===== config.mk =====
export PLATFORM = asap7
export DESIGN_NAME = xillybus_rd_arbiter_flat
export DESIGN_NICKNAME = d
export VERILOG_FILES = /design/src/rtl/xillybus_rd_arbiter_if.sv /design/src/rtl/xillybus_rd_arbiter.sv /design/src/flat_wrapper.sv
export SDC_FILE = /design/constraint.sdc
export NUM_CORES = 1
export LEC_CHECK = 0
export BUFFER_PORTS_ARGS = -buffer_cell BUFx4_ASAP7_75t_R
export CORE_ASPECT_RATIO = 1.25
export CORE_MARGIN = 1
export CORE_UTILIZATION = 48
export CORNER = BC
export CTS_BUF_LIST = BUFx4_ASAP7_75t_R
export DETAILED_ROUTE_END_ITERATION = 6
export GPL_TIMING_DRIVEN = 1
export PLACE_DENSITY_LB_ADDON = 0.1
export SKIP_CTS_REPAIR_TIMING = 1
export SLEW_MARGIN = 20
export SYNTH_ARGS = -nofsm -noshare
export SYNTH_HDL_FRONTEND = slang
export SYNTH_SLANG_ARGS = --single-unit

===== constraint.sdc =====
# times in ps, capacitances in fF
create_clock -name bus_clk -period 619 [get_ports bus_clk]
set_clock_uncertainty 20 [all_clocks]
set_input_delay 61.9 -clock bus_clk [delete_from_list [all_inputs] [get_ports bus_clk]]
set_output_delay 61.9 -clock bus_clk [all_outputs]
set_load 1 [all_outputs]

===== src/rtl/xillybus_rd_arbiter_if.sv =====
`default_nettype none
//============================================================================
// Module      : xillybus_rd_arbiter_if
// Description : Bundle of the two requester AR/R channels and the shared
//               AXI3 read master channel around xillybus_rd_arbiter.
//               "master" is the arbiter's own view (it masters m_axi_*),
//               "slave" is the view of the surrounding requesters/memory.
// Revision    : 1.0 - initial release
//============================================================================
interface xillybus_rd_arbiter_if #(
    parameter int C_M_AXI_ADDR_WIDTH = 32,
    parameter int C_M_AXI_DATA_WIDTH = 64
);
    // Requester 0 (Xillybus core)
    logic                          s0_arvalid;
    logic                          s0_arready;
    logic [C_M_AXI_ADDR_WIDTH-1:0] s0_araddr;
    logic [3:0]                    s0_arlen;
    logic [11:0]                   s0_arattr;
    logic                          s0_rvalid;
    logic                          s0_rready;

    // Requester 1 (second DMA engine)
    logic                          s1_arvalid;
    logic                          s1_arready;
    logic [C_M_AXI_ADDR_WIDTH-1:0] s1_araddr;
    logic [3:0]                    s1_arlen;
    logic [11:0]                   s1_arattr;
    logic                          s1_rvalid;
    logic                          s1_rready;

    // Read data shared by both requesters
    logic [C_M_AXI_DATA_WIDTH-1:0] s_rdata;
    logic [1:0]                    s_rresp;
    logic                          s_rlast;

    // AXI3 read master port
    logic                          m_axi_arvalid;
    logic                          m_axi_arready;
    logic [C_M_AXI_ADDR_WIDTH-1:0] m_axi_araddr;
    logic [3:0]                    m_axi_arlen;
    logic [2:0]                    m_axi_arsize;
    logic [1:0]                    m_axi_arburst;
    logic [2:0]                    m_axi_arprot;
    logic [3:0]                    m_axi_arcache;
    logic                          m_axi_rvalid;
    logic                          m_axi_rready;
    logic [C_M_AXI_DATA_WIDTH-1:0] m_axi_rdata;
    logic [1:0]                    m_axi_rresp;
    logic                          m_axi_rlast;

    modport master (
        input  s0_arvalid, s0_araddr, s0_arlen, s0_arattr, s0_rready,
        input  s1_arvalid, s1_araddr, s1_arlen, s1_arattr, s1_rready,
        input  m_axi_arready, m_axi_rvalid, m_axi_rdata, m_axi_rresp, m_axi_rlast,
        output s0_arready, s0_rvalid, s1_arready, s1_rvalid,
        output s_rdata, s_rresp, s_rlast,
        output m_axi_arvalid, m_axi_araddr, m_axi_arlen, m_axi_arsize,
        output m_axi_arburst, m_axi_arprot, m_axi_arcache, m_axi_rready
    );

    modport slave (
        output s0_arvalid, s0_araddr, s0_arlen, s0_arattr, s0_rready,
        output s1_arvalid, s1_araddr, s1_arlen, s1_arattr, s1_rready,
        output m_axi_arready, m_axi_rvalid, m_axi_rdata, m_axi_rresp, m_axi_rlast,
        input  s0_arready, s0_rvalid, s1_arready, s1_rvalid,
        input  s_rdata, s_rresp, s_rlast,
        input  m_axi_arvalid, m_axi_araddr, m_axi_arlen, m_axi_arsize,
        input  m_axi_arburst, m_axi_arprot, m_axi_arcache, m_axi_rready
    );
endinterface
`default_nettype wire


===== src/rtl/xillybus_rd_arbiter.sv =====
`default_nettype none
//============================================================================
// Module      : xillybus_rd_arbiter
// Description : Shares one AXI3 read master between two requesters.
//               Address requests are arbitrated (round-robin by default)
//               and registered onto m_axi_ar*; read bursts come back in
//               order and are steered by an owner-tag FIFO.
// Config      : XILLYBUS_RD_ARB_FIXED_PRIO_EN - when defined, s0 always
//               wins a tie (fixed priority) instead of round-robin.
// Revision    : 1.0 - initial release
//============================================================================
module xillybus_rd_arbiter #(
    parameter int C_M_AXI_ADDR_WIDTH = 32,
    parameter int C_M_AXI_DATA_WIDTH = 64,
    parameter int C_MAX_OUTSTANDING  = 4
) (
    input  wire                   bus_clk,
    input  wire                   bus_rst,
    xillybus_rd_arbiter_if.master bus,
    output logic [4:0]            outstanding
);

    localparam int               c_ptr_w    = (C_MAX_OUTSTANDING > 1) ? $clog2(C_MAX_OUTSTANDING) : 1;
    localparam logic [4:0]       c_max_cnt  = 5'(C_MAX_OUTSTANDING);
    localparam logic [c_ptr_w-1:0] c_last_ptr = c_ptr_w'(C_MAX_OUTSTANDING - 1);

    typedef enum logic [0:0] {
        ST_IDLE  = 1'b0,
        ST_ISSUE = 1'b1
    } state_t;

    state_t                          r_state;
    logic                            r_arvalid;
    logic [C_M_AXI_ADDR_WIDTH-1:0]   r_araddr;
    logic [3:0]                      r_arlen;
    logic [11:0]                     r_arattr;
    logic [4:0]                      r_cnt;
    logic [C_MAX_OUTSTANDING-1:0]    r_tags;
    logic [c_ptr_w-1:0]              r_wr_ptr;
    logic [c_ptr_w-1:0]              r_rd_ptr;

    logic                            w_any_req;
    logic                            w_room;
    logic                            w_pick_s1;
    logic                            w_grant;
    logic [C_M_AXI_ADDR_WIDTH-1:0]   w_sel_addr;
    logic [3:0]                      w_sel_len;
    logic [11:0]                     w_sel_attr;
    logic                            w_empty;
    logic                            w_head;
    logic                            w_rready;
    logic                            w_complete;
    logic [C_M_AXI_DATA_WIDTH-1:0]   w_rdata;

    // Wrap-around pointer step; depth need not fill the pointer range
    function automatic logic [c_ptr_w-1:0] ptr_next(input logic [c_ptr_w-1:0] p);
        return (p == c_last_ptr) ? '0 : p + 1'b1;
    endfunction

    //------------------------------------------------------------------------
    // Address arbitration
    //------------------------------------------------------------------------
    assign w_any_req = bus.s0_arvalid | bus.s1_arvalid;
    assign w_room    = (r_cnt < c_max_cnt);
    // Reset gates the grant so requesters never see arready while in reset
    assign w_grant   = !bus_rst && (r_state == ST_IDLE) && w_room && w_any_req;

`ifdef XILLYBUS_RD_ARB_FIXED_PRIO_EN
    // s1 is served only when s0 is not asking
    assign w_pick_s1 = !bus.s0_arvalid;
`else
    logic r_last_grant;   // 1: s1 was granted last (reset value so s0 wins the first tie)

    // On a tie, the requester not granted last wins
    assign w_pick_s1 = bus.s1_arvalid && (!bus.s0_arvalid || !r_last_grant);

    // Remember who won the most recent grant
    always_ff @(posedge bus_clk) begin
        if (bus_rst) begin
            r_last_grant <= 1'b1;
        end else if (w_grant) begin
            r_last_grant <= w_pick_s1;
        end
    end
`endif

    assign w_sel_addr = w_pick_s1 ? bus.s1_araddr : bus.s0_araddr;
    assign w_sel_len  = w_pick_s1 ? bus.s1_arlen  : bus.s0_arlen;
    assign w_sel_attr = w_pick_s1 ? bus.s1_arattr : bus.s0_arattr;

    assign bus.s0_arready = w_grant & !w_pick_s1;
    assign bus.s1_arready = w_grant &  w_pick_s1;

    // AR state machine: latch the winner, then hold it until the slave accepts
    always_ff @(posedge bus_clk) begin
        if (bus_rst) begin
            r_state   <= ST_IDLE;
            r_arvalid <= 1'b0;
            r_araddr  <= '0;
            r_arlen   <= '0;
            r_arattr  <= '0;
        end else begin
            case (r_state)
                ST_IDLE: begin
                    if (w_grant) begin
                        r_araddr  <= w_sel_addr;
                        r_arlen   <= w_sel_len;
                        r_arattr  <= w_sel_attr;
                        r_arvalid <= 1'b1;
                        r_state   <= ST_ISSUE;
                    end
                end
                ST_ISSUE: begin
                    if (bus.m_axi_arready) begin
                        r_arvalid <= 1'b0;
                        r_state   <= ST_IDLE;
                    end
                end
                default: begin
                    r_arvalid <= 1'b0;
                    r_state   <= ST_IDLE;
                end
            endcase
        end
    end

    assign bus.m_axi_arvalid = r_arvalid;
    assign bus.m_axi_araddr  = r_araddr;
    assign bus.m_axi_arlen   = r_arlen;
    // arattr packing: {size[2:0], burst[1:0], prot[2:0], cache[3:0]}
    assign bus.m_axi_arsize  = r_arattr[11:9];
    assign bus.m_axi_arburst = r_arattr[8:7];
    assign bus.m_axi_arprot  = r_arattr[6:4];
    assign bus.m_axi_arcache = r_arattr[3:0];

    //------------------------------------------------------------------------
    // Read data routing (purely combinational, in-order bursts)
    //------------------------------------------------------------------------
    // The FIFO holds exactly one tag per in-flight burst, so the counter
    // doubles as its occupancy.
    assign w_empty    = (r_cnt == 5'd0);
    assign w_head     = r_tags[r_rd_ptr];
    assign w_rready   = !w_empty && (w_head ? bus.s1_rready : bus.s0_rready);
    assign w_complete = bus.m_axi_rvalid & w_rready & bus.m_axi_rlast;

    assign bus.m_axi_rready = w_rready;
    assign bus.s0_rvalid    = bus.m_axi_rvalid & !w_empty & !w_head;
    assign bus.s1_rvalid    = bus.m_axi_rvalid & !w_empty &  w_head;

    assign w_rdata     = bus.m_axi_rdata;
    assign bus.s_rdata = w_rdata;
    assign bus.s_rresp = bus.m_axi_rresp;
    assign bus.s_rlast = bus.m_axi_rlast;

    // Owner-tag FIFO and in-flight counter: push on grant, pop on last beat
    always_ff @(posedge bus_clk) begin
        if (bus_rst) begin
            r_tags   <= '0;
            r_wr_ptr <= '0;
            r_rd_ptr <= '0;
            r_cnt    <= 5'd0;
        end else begin
            if (w_grant) begin
                r_tags[r_wr_ptr] <= w_pick_s1;
                r_wr_ptr         <= ptr_next(r_wr_ptr);
            end
            if (w_complete) begin
                r_rd_ptr <= ptr_next(r_rd_ptr);
            end
            case ({w_grant, w_complete})
                2'b10:   r_cnt <= r_cnt + 5'd1;
                2'b01:   r_cnt <= r_cnt - 5'd1;
                default: r_cnt <= r_cnt;
            endcase
        end
    end

    assign outstanding = r_cnt;

endmodule
`default_nettype wire


===== src/flat_wrapper.sv =====
// flat-port wrapper written by rule: the top's interface ports become plain ports
module xillybus_rd_arbiter_flat 
#(
    parameter int C_M_AXI_ADDR_WIDTH = 32,
    parameter int C_M_AXI_DATA_WIDTH = 64,
    parameter int C_MAX_OUTSTANDING  = 4
)
  (bus_clk, bus_rst, outstanding, bus_s0_arvalid, bus_s0_araddr, bus_s0_arlen, bus_s0_arattr, bus_s0_rready, bus_s1_arvalid, bus_s1_araddr, bus_s1_arlen, bus_s1_arattr, bus_s1_rready, bus_m_axi_arready, bus_m_axi_rvalid, bus_m_axi_rdata, bus_m_axi_rresp, bus_m_axi_rlast, bus_s0_arready, bus_s0_rvalid, bus_s1_arready, bus_s1_rvalid, bus_s_rdata, bus_s_rresp, bus_s_rlast, bus_m_axi_arvalid, bus_m_axi_araddr, bus_m_axi_arlen, bus_m_axi_arsize, bus_m_axi_arburst, bus_m_axi_arprot, bus_m_axi_arcache, bus_m_axi_rready);
  xillybus_rd_arbiter_if #(.C_M_AXI_ADDR_WIDTH(C_M_AXI_ADDR_WIDTH), .C_M_AXI_DATA_WIDTH(C_M_AXI_DATA_WIDTH)) bus_i ();
  input  wire bus_clk;
  input  wire bus_rst;
  output logic [4:0] outstanding;
  input wire logic [$bits(bus_i.s0_arvalid)-1:0] bus_s0_arvalid;
  input wire logic [$bits(bus_i.s0_araddr)-1:0] bus_s0_araddr;
  input wire logic [$bits(bus_i.s0_arlen)-1:0] bus_s0_arlen;
  input wire logic [$bits(bus_i.s0_arattr)-1:0] bus_s0_arattr;
  input wire logic [$bits(bus_i.s0_rready)-1:0] bus_s0_rready;
  input wire logic [$bits(bus_i.s1_arvalid)-1:0] bus_s1_arvalid;
  input wire logic [$bits(bus_i.s1_araddr)-1:0] bus_s1_araddr;
  input wire logic [$bits(bus_i.s1_arlen)-1:0] bus_s1_arlen;
  input wire logic [$bits(bus_i.s1_arattr)-1:0] bus_s1_arattr;
  input wire logic [$bits(bus_i.s1_rready)-1:0] bus_s1_rready;
  input wire logic [$bits(bus_i.m_axi_arready)-1:0] bus_m_axi_arready;
  input wire logic [$bits(bus_i.m_axi_rvalid)-1:0] bus_m_axi_rvalid;
  input wire logic [$bits(bus_i.m_axi_rdata)-1:0] bus_m_axi_rdata;
  input wire logic [$bits(bus_i.m_axi_rresp)-1:0] bus_m_axi_rresp;
  input wire logic [$bits(bus_i.m_axi_rlast)-1:0] bus_m_axi_rlast;
  output wire logic [$bits(bus_i.s0_arready)-1:0] bus_s0_arready;
  output wire logic [$bits(bus_i.s0_rvalid)-1:0] bus_s0_rvalid;
  output wire logic [$bits(bus_i.s1_arready)-1:0] bus_s1_arready;
  output wire logic [$bits(bus_i.s1_rvalid)-1:0] bus_s1_rvalid;
  output wire logic [$bits(bus_i.s_rdata)-1:0] bus_s_rdata;
  output wire logic [$bits(bus_i.s_rresp)-1:0] bus_s_rresp;
  output wire logic [$bits(bus_i.s_rlast)-1:0] bus_s_rlast;
  output wire logic [$bits(bus_i.m_axi_arvalid)-1:0] bus_m_axi_arvalid;
  output wire logic [$bits(bus_i.m_axi_araddr)-1:0] bus_m_axi_araddr;
  output wire logic [$bits(bus_i.m_axi_arlen)-1:0] bus_m_axi_arlen;
  output wire logic [$bits(bus_i.m_axi_arsize)-1:0] bus_m_axi_arsize;
  output wire logic [$bits(bus_i.m_axi_arburst)-1:0] bus_m_axi_arburst;
  output wire logic [$bits(bus_i.m_axi_arprot)-1:0] bus_m_axi_arprot;
  output wire logic [$bits(bus_i.m_axi_arcache)-1:0] bus_m_axi_arcache;
  output wire logic [$bits(bus_i.m_axi_rready)-1:0] bus_m_axi_rready;
  assign bus_i.s0_arvalid = bus_s0_arvalid;
  assign bus_i.s0_araddr = bus_s0_araddr;
  assign bus_i.s0_arlen = bus_s0_arlen;
  assign bus_i.s0_arattr = bus_s0_arattr;
  assign bus_i.s0_rready = bus_s0_rready;
  assign bus_i.s1_arvalid = bus_s1_arvalid;
  assign bus_i.s1_araddr = bus_s1_araddr;
  assign bus_i.s1_arlen = bus_s1_arlen;
  assign bus_i.s1_arattr = bus_s1_arattr;
  assign bus_i.s1_rready = bus_s1_rready;
  assign bus_i.m_axi_arready = bus_m_axi_arready;
  assign bus_i.m_axi_rvalid = bus_m_axi_rvalid;
  assign bus_i.m_axi_rdata = bus_m_axi_rdata;
  assign bus_i.m_axi_rresp = bus_m_axi_rresp;
  assign bus_i.m_axi_rlast = bus_m_axi_rlast;
  assign bus_s0_arready = bus_i.s0_arready;
  assign bus_s0_rvalid = bus_i.s0_rvalid;
  assign bus_s1_arready = bus_i.s1_arready;
  assign bus_s1_rvalid = bus_i.s1_rvalid;
  assign bus_s_rdata = bus_i.s_rdata;
  assign bus_s_rresp = bus_i.s_rresp;
  assign bus_s_rlast = bus_i.s_rlast;
  assign bus_m_axi_arvalid = bus_i.m_axi_arvalid;
  assign bus_m_axi_araddr = bus_i.m_axi_araddr;
  assign bus_m_axi_arlen = bus_i.m_axi_arlen;
  assign bus_m_axi_arsize = bus_i.m_axi_arsize;
  assign bus_m_axi_arburst = bus_i.m_axi_arburst;
  assign bus_m_axi_arprot = bus_i.m_axi_arprot;
  assign bus_m_axi_arcache = bus_i.m_axi_arcache;
  assign bus_m_axi_rready = bus_i.m_axi_rready;
  xillybus_rd_arbiter #(.C_M_AXI_ADDR_WIDTH(C_M_AXI_ADDR_WIDTH), .C_M_AXI_DATA_WIDTH(C_M_AXI_DATA_WIDTH), .C_MAX_OUTSTANDING(C_MAX_OUTSTANDING)) u_core (.bus_clk(bus_clk), .bus_rst(bus_rst), .bus(bus_i), .outstanding(outstanding));
endmodule

==> results.yml, run 1 <==
grt:
  grt.total_usage_pct: 9.11
  overflow: 0
  grt_pass1_vias: 4284
  grt_pass1_wl_um: 1930
  grt_max_degree: 63
cells_and_area:
  drive_gt1_share_pct: 61.7
  area_growth_pct: 25.1
  antenna_cells: 0
  final_cells: 670
  final_cell_mix: "BUFx4 (174), AND2x2 (103), INVx1 (66)"
  layout_commonest_cell: "BUFx4"
  fin_nets: 750
job:
  maxCapViolCount: 0
routing:
  wirelength_um: 1240
  first_iter_violations: 165
  route.detailed.drc: 0
  ant_nets: 0
  num_vias: 4327
  drtPass1Iterations: 3
  top_layer: "M6"
  wl_m2_um: 429
  wl_m4_um: 110
  via_per_inst: 6.46
  dr_wl_m3_um: 563
  wire_per_inst_um: 1.85
timing:
  maxSlewViolCount: 0
  finalWorstSetupSlack_ps: 243
  fin_hold_ws_ps: 8.11
  hold_violations: 0
  fmax_ghz: 2.66
  rsz0062_at_grt: "false"
  timing.final.crit_share_pct: 60.8
  slew-limit-headroom_pct: 49.3
  min_period_ps: 376
  tns_ps: 0
  final-setup-viol-count: 0
  worst_slew_pin_slew_ps: 162
setup_path:
  cpPeakStageDelay_ps: 51
  worstRegToRegCells: 8
  cp_max_fo: 62
  cp_data_required_time_ps: 634
  critPathLaunchType: "input pin"
  slowest_stage: "INVx2"
  crit_type: "input pin to flip-flop"
  crit_arrival_ps: 392
  end_kind: "flip-flop"
  path_cells: "BUFx4, INVx2, OA211x2, AND2x4, AO211x2, INVx1, FAx1, AND4x1, AO21x1, AND3x1"
yosys:
  synth.cell_area_um2: 55.8
  synth_cell_types: 28
  syn-num-nets: 668
  synth_cells: 496
  yosysSeqAreaShare_pct: 33.5
  synth-seq-cells: 64
  synth.avg_cell_area_um2: 0.112
  ys_warn_count: 1
cts:
  root_buffer: "BUFx4"
  cts_tree: "built"
  clk_pin_slew_worst_paths_ps: 14
  cts.sinks: 64
  clock_path_buffers: 2
  clock_latency_ps: 45
  h-tree-depth: 3
  cts_buffers: 9
placement:
  pre_cts_ws_ps: 207
  hpwlAfterDp_um: 903
  dpl.cell_count: 653
  io_buffer_count: 164
  gp_congestion: 0.538
power:
  power_density_nw_per_um2: 6560
  p_leak_nw: 48.8
  ir_worst_vdd_uv: 1820
floorplan:
  coreArea_um2: 114
  pin_count: 297
  fp.dieH_um: 14.1
  fp.dieW_um: 11.6
  row_count: 44
  die_area_um2: 164
  initial_utilization_pct: 48.8
worst_hold_path:
  whs_path_depth: 2
  hp-class: "input pin to flip-flop"
outcome:
  outcome: "finished, final reports clean"
==> final cells by class <==
class	count	area [µm²]
Inverter	67	2.95
Clock inverter	5	0.306
Multi-Input combinational cell	270	27.1
Fill cell	691	44.4
Sequential cell	64	18.7
Tap cell	88	2.57
Timing Repair Buffer	166	17.1
Clock buffer	10	1.02
==> flip-flops by register name (all words and copies together) (netlist names) <==
name and flops:
u_core.r_rd_ptr 2, u_core.bus.m_axi_araddr 32, u_core.r_last_grant 1, u_core.outstanding 5, u_core.bus.m_axi_arlen 4, u_core.r_state 1, u_core.r_wr_ptr 2, u_core.r_tags 4
u_core.bus.m_axi_arvalid 1, u_core.r_arattr 12
==> metrics by stage <==
stage	cell area, µm²	power (mW)	util [%]
6_report	69.8	0.458	61.1
5_1_grt	69.8	0.473	61.1
4_1_cts	69.4	0.462	60.8
3_5_place_dp	68.1	0.369	59.6
3_3_place_gp	68.1	0.368	59.6
2_1_floorplan	55.8	0.314	-
==> power breakdown <==
part	switching [mW]	internal (mW)
Combinational	0.0656	0.104
Clock	0.0542	0.0413
Sequential	0.00809	0.185
==> worst max-delay path, delay by kind of cell <==
family                   cells  cell delay, ps
AND/OR/NAND/NOR              3              90
buffers and inverters        3              80
adder cells (fa/ha/maj)      1              34
AO/OA/AOI/OAI                3              98
==> cell usage after synthesis <==
cell	number	share of area, %
NAND3x1	1	0.29
OR3x1	52	8.2
NOR3x1	1	0.29
AND2x4	1	0.26
AOI21x1	4	0.84
AND2x2	103	16
BUFx3	1	0.16
AO21x1	3	0.47
OAI21x1	5	1.0
NOR2x1	5	0.78
OA31x2	1	0.39
AO221x1	1	0.26
DFFHQNx1	64	33
NAND2x1	7	1.1
INVx2	1	0.10
AND5x1	1	0.21
BUFx6f	1	0.26
INVx1	66	5.2
OA21x2	5	0.92
AND4x1	1	0.18
NAND2x2	3	0.78
AO211x2	3	1.3
OA211x2	57	12
FAx1	1	0.37
XNOR2x2	3	0.86
AND3x1	11	1.7
AO31x2	1	0.42
BUFx2	93	12
==> cell families (layout without fill, tap and decap cells) <==
logic type,Yosys count,in the layout,synth area share [%]
XOR/XNOR,3,3,0.863
buffers and inverters,162,248,17.9
AO/OA/AOI/OAI,80,80,17.5
adder cells (fa/ha/maj),1,1,0.366
AND/OR/NAND/NOR,186,186,29.9
flip-flops,64,64,33.5
==> path summary, 6_finish.rpt <==
kind                                            endpoint  slack [ps]                      from
worst max register to register     u_core.outstanding[4]         289     u_core.outstanding[2]
worst min-delay path               u_core.outstanding[3]           8                   bus_rst
worst min register to register  u_core.bus.m_axi_arvalid          28  u_core.bus.m_axi_arvalid
worst max-delay path               u_core.outstanding[4]         243                   bus_rst
==> per-layer routing <==
layer | global-route usage [%] | up-vias
M6 | 0.792 | 0
M5 | 5.07 | 26
M7 | 0 | -
M1 | - | 1704
M2 | 18.5 | 2128
M4 | 2.61 | 205
M3 | 17.9 | 264
Note: power is estimated with default switching activity, not from simulation.
==> inputs of run 2 (changes only) <==
- CORE_UTILIZATION: 48 -> 41
- clock period: 619 -> 340 ps (I/O delays scaled with it)
==> run 2 against run 1 <==
  * Sequential cell count unchanged
  * Largest power group unchanged
  * Global-route usage decreased by 0.36 points
  * Critical endpoint unchanged
  * Sequential share of layout area decreased by 0.19 points
  * Critical path type is now flip-flop to flip-flop
==> results.yml, run 2 (synthesis results as in run 1) <==
setup_path:
  crit_type: "flip-flop to flip-flop"
  cp_max_fo: 9
  r2r_slack_ps: 31
  end_kind: "flip-flop"
  r2r-start: "u_core.r_rd_ptr[1]"
  r2r-end: "u_core.outstanding[4]"
  endpoint: "u_core.outstanding[4]"
  crit_arrival_ps: 327
  crit_start: "u_core.r_rd_ptr[1]"
  worstRegToRegCells: 9
  cp_data_required_time_ps: 358
  critPathLaunchType: "flip-flop"
routing:
  num_vias: 4403
  via_per_inst: 6.47
  wire_per_inst_um: 1.97
  route.detailed.drc: 0
  dr_wl_m3_um: 655
  wl_m4_um: 110
  wl_m2_um: 425
  wirelength_um: 1340
  first_iter_violations: 91
  ant_nets: 0
  drtPass1Iterations: 2
floorplan:
  initial_utilization_pct: 42.4
  fp.dieW_um: 12.4
  coreArea_um2: 132
  fp.dieH_um: 15.0
  pin_count: 297
  die_area_um2: 187
  row_count: 47
cells_and_area:
  final_cell_mix: "BUFx4 (176), AND2x2 (103), INVx1 (66)"
  area_growth_pct: 26.0
  largest_reg_flops: 32
  drive_gt1_share_pct: 62.0
  multiInputGateArea_um2: 27.1
  layout_commonest_cell: "BUFx4"
  seq_area_um2: 18.7
  fillers: 760
  post-route-util_pct: 53.4
  antenna_cells: 0
  fin_nets: 756
  final_cells: 681
placement:
  io_buffer_count: 164
  gp_congestion: 0.545
  dpl.cell_count: 664
  hpwlAfterDp_um: 1000
timing:
  tns_ps: 0
  min_period_ps: 309
  fin_hold_ws_ps: 2.83
  maxSlewViolCount: 0
  fmax_ghz: 3.24
  timing.final.crit_share_pct: 90.8
  hold_violations: 0
  worst_slew_pin_slew_ps: 144
  final-setup-viol-count: 0
  slew-limit-headroom_pct: 55.1
  rsz0062_at_grt: "false"
grt:
  grt_pass1_vias: 4343
  grt_max_degree: 62
  grt_pass1_wl_um: 2060
  grt.total_usage_pct: 8.74
  overflow: 0
job:
  maxCapViolCount: 0
cts:
  cts.sinks: 64
  clk_pin_slew_worst_paths_ps: 16
  clock_latency_ps: 46
  root_buffer: "BUFx4"
  cts_tree: "built"
  h-tree-depth: 3
  clock_path_buffers: 2
  cts_buffers: 9
power:
  ir_worst_vdd_uv: 3420
  p_total_mw: 0.842
  p_leak_nw: 48.9
  power_density_nw_per_um2: 12000
worst_hold_path:
  whs_path_depth: 4
  hp-class: "input pin to flip-flop"
outcome:
  outcome: "finished, final reports clean"
## run 2: stage by stage
step | cell area [µm²] | setup slack [ps]
6_report | 70.3 | 31.4
4_1_cts | 70.1 | 31.3
3_3_place_gp | 68.7 | 31.8
3_5_place_dp | 68.7 | 27.3
5_1_grt | 70.3 | 21.3
2_1_floorplan | 55.8 | 55.5
## run 2: power breakdown
group	internal (mW)	leakage (nW)	switching, mW
logic	0.188	37.6	0.121
clock network	0.0855	0.979	0.0949
registers	0.337	10.3	0.0147
total	0.611	48.9	0.231
## run 2: per-layer routing
metal  vias to the layer above  global-route usage (%)  share of wire, %
M7                           -                       0                 0
M6                           0                   0.910              0.75
M5                          34                    5.77                10
M4                         193                    2.67               8.2
M3                         279                    17.9                49
M2                        2182                    15.8                32
M1                        1715                       -                 -
## run 2: how the worst min path moves through the flow
stage | to | startpoint
2_1_floorplan | u_core.outstanding[3] | bus_rst
3_3_place_gp | u_core.bus.m_axi_arvalid | u_core.bus.m_axi_arvalid
3_5_place_dp | u_core.bus.m_axi_arvalid | u_core.bus.m_axi_arvalid
4_1_cts | u_core.outstanding[3] | bus_rst
5_1_grt | u_core.bus.m_axi_arvalid | bus_rst
6_report | u_core.outstanding[3] | bus_rst
## run 2: worst max-delay path, stage by stage, from the launching register on
cell	delay, ps
DFFHQNx1	68
NAND2x2	13
OA211x2	35
OAI21x1	16
AO211x2	31
INVx1	11
FAx1	34
AND4x1	37
AO21x1	17
AND3x1	17
## run 2: layout make-up
class	count	share of cell area (%)
Timing Repair Buffer	172	24.8
Clock inverter	2	0.166
Inverter	67	4.19
Multi-Input combinational cell	270	38.6
Tap cell	94	3.90
Clock buffer	12	1.74
Sequential cell	64	26.6
==> inputs of run 3 (changes only) <==
- clock period: 340 -> 260 ps (I/O delays scaled with it)
==> run 3 against run 2 <==
  * Fmax grew 20%
  * Die area is the same
  * First-iteration DRC count decreased by 7.7%
  * Sequential power grew 30%
  * Critical path type unchanged
  * Largest cell class unchanged
==> results.yml, run 3 (synthesis results as in run 1) <==
grt:
  grt_pass1_wl_um: 2050
  overflow: 0
  grt_pass1_vias: 4480
  grt_max_degree: 62
  grt.total_usage_pct: 8.60
routing:
  via_per_inst: 6.22
  drtPass1Iterations: 4
  wl_m4_um: 100
  route.detailed.drc: 0
  wl_m2_um: 440
  first_iter_violations: 84
  top_layer: "M6"
  wirelength_um: 1330
  dr_wl_m3_um: 643
  ant_nets: 0
  num_vias: 4413
  wire_per_inst_um: 1.87
cts:
  clock_latency_ps: 46
  cts_buffers: 9
  cts.sinks: 64
  root_buffer: "BUFx4"
  clock_path_buffers: 2
  clk_pin_slew_worst_paths_ps: 16
  h-tree-depth: 3
  cts_tree: "built"
timing:
  hold_violations: 0
  timing.final.crit_share_pct: 98.9
  rsz0062_at_grt: "true"
  fin_hold_ws_ps: 8.93
  tns_ps: 0
  final-setup-viol-count: 0
  worst_slew_pin_slew_ps: 148
  min_period_ps: 257
  fmax_ghz: 3.89
  maxSlewViolCount: 0
  slew-limit-headroom_pct: 53.6
power:
  p_leak_nw: 52.1
  p_sw_mw: 0.309
  intPower_mw: 0.816
  combPwrFrac_pct: 37.6
  pwr-share-clk_pct: 21.7
  power_density_nw_per_um2: 15500
  p_sw_share_pct: 27.5
  seqPwrFrac_pct: 40.7
  ir_worst_vdd_uv: 5420
floorplan:
  initial_utilization_pct: 42.4
  fp.dieH_um: 15.0
  fp.dieW_um: 12.4
  coreArea_um2: 132
  die_area_um2: 187
  pin_count: 297
  row_count: 47
setup_path:
  critPathLaunchType: "flip-flop"
  cp_max_fo: 7
  cp_data_required_time_ps: 278
  crit_arrival_ps: 275
  end_kind: "flip-flop"
  crit_type: "flip-flop to flip-flop"
cells_and_area:
  fin_nets: 783
  drive_gt1_share_pct: 64.0
  largest_reg_flops: 32
  layout_commonest_cell: "BUFx4"
  fillers: 765
  antenna_cells: 0
  post-route-util_pct: 55.4
  area_growth_pct: 30.6
  final_cells: 710
  final_cell_mix: "BUFx4 (175), AND2x2 (103), INVx1 (65)"
placement:
  dpl.cell_count: 686
  gp_congestion: 0.564
  hpwlAfterDp_um: 1010
  io_buffer_count: 164
worst_hold_path:
  hp-class: "input pin to flip-flop"
job:
  maxCapViolCount: 0
outcome:
  outcome: "finished, final reports clean"
[run 3: path summary, 6_finish.rpt]
| path | from | end | slack (ps) | cells past startpoint |
|---|---|---|---|---|
| worst min-delay path | bus_m_axi_arready | u_core.r_state | 9 | 5 |
| worst max register to register | u_core.r_rd_ptr[1] | u_core.outstanding[4] | 3 | 10 |
| worst max-delay path | u_core.r_rd_ptr[1] | u_core.outstanding[4] | 3 | 10 |
| worst min register to register | u_core.bus.m_axi_araddr[26] | u_core.bus.m_axi_araddr[26] | 32 | 2 |
[run 3: area by class of cell]
| type | count | area, µm² | share of cell area (%) |
|---|---|---|---|
| Multi-Input combinational cell | 270 | 27.1 | 37.3 |
| Clock inverter | 4 | 0.248 | 0.340 |
| Timing Repair Buffer | 199 | 19.8 | 27.2 |
| Sequential cell | 64 | 18.7 | 25.6 |
| Inverter | 67 | 2.96 | 4.06 |
| Clock buffer | 12 | 1.22 | 1.68 |
| Tap cell | 94 | 2.74 | 3.76 |
[run 3: through the flow]
stage | total power, mW | cell area [µm²] | setup slack, ps
6_report | 1.13 | 72.8 | 2.85
5_1_grt | 1.16 | 72.8 | -3.76
4_1_cts | 1.13 | 72.2 | 0.700
3_5_place_dp | 0.892 | 70.7 | -1.23
3_3_place_gp | 0.891 | 70.7 | 1.81
2_1_floorplan | 0.747 | 55.8 | -19.2
[run 3: layer usage]
metal  global-route usage [%]  vias to the layer above
M7                          0                        -
M5                       5.29                       32
M2                       15.8                     2163
M1                          -                     1771
M4                       2.91                      193
M3                       17.6                      254
M6                      0.665                        0
[run 3: power groups by stage]
stage / registers (mW) / logic [mW] / clock network (mW)
floorplan: 0.471 / 0.277 / 0
global placement: 0.471 / 0.420 / 0
detailed placement: 0.471 / 0.421 / 0
CTS: 0.459 / 0.423 / 0.249
global route: 0.460 / 0.443 / 0.260
finish: 0.458 / 0.423 / 0.244
[run 3: worst max-delay path, cell delays in order (launching register included)]
cell and delay (ps):
DFFHQNx1 40, BUFx6f 17, NAND2x2 7, OA211x2 30, OAI21x1 14, AO211x2 24, INVx2 7, FAx1 23
AND4x1 32, AO21x1 15, AND3x1 18
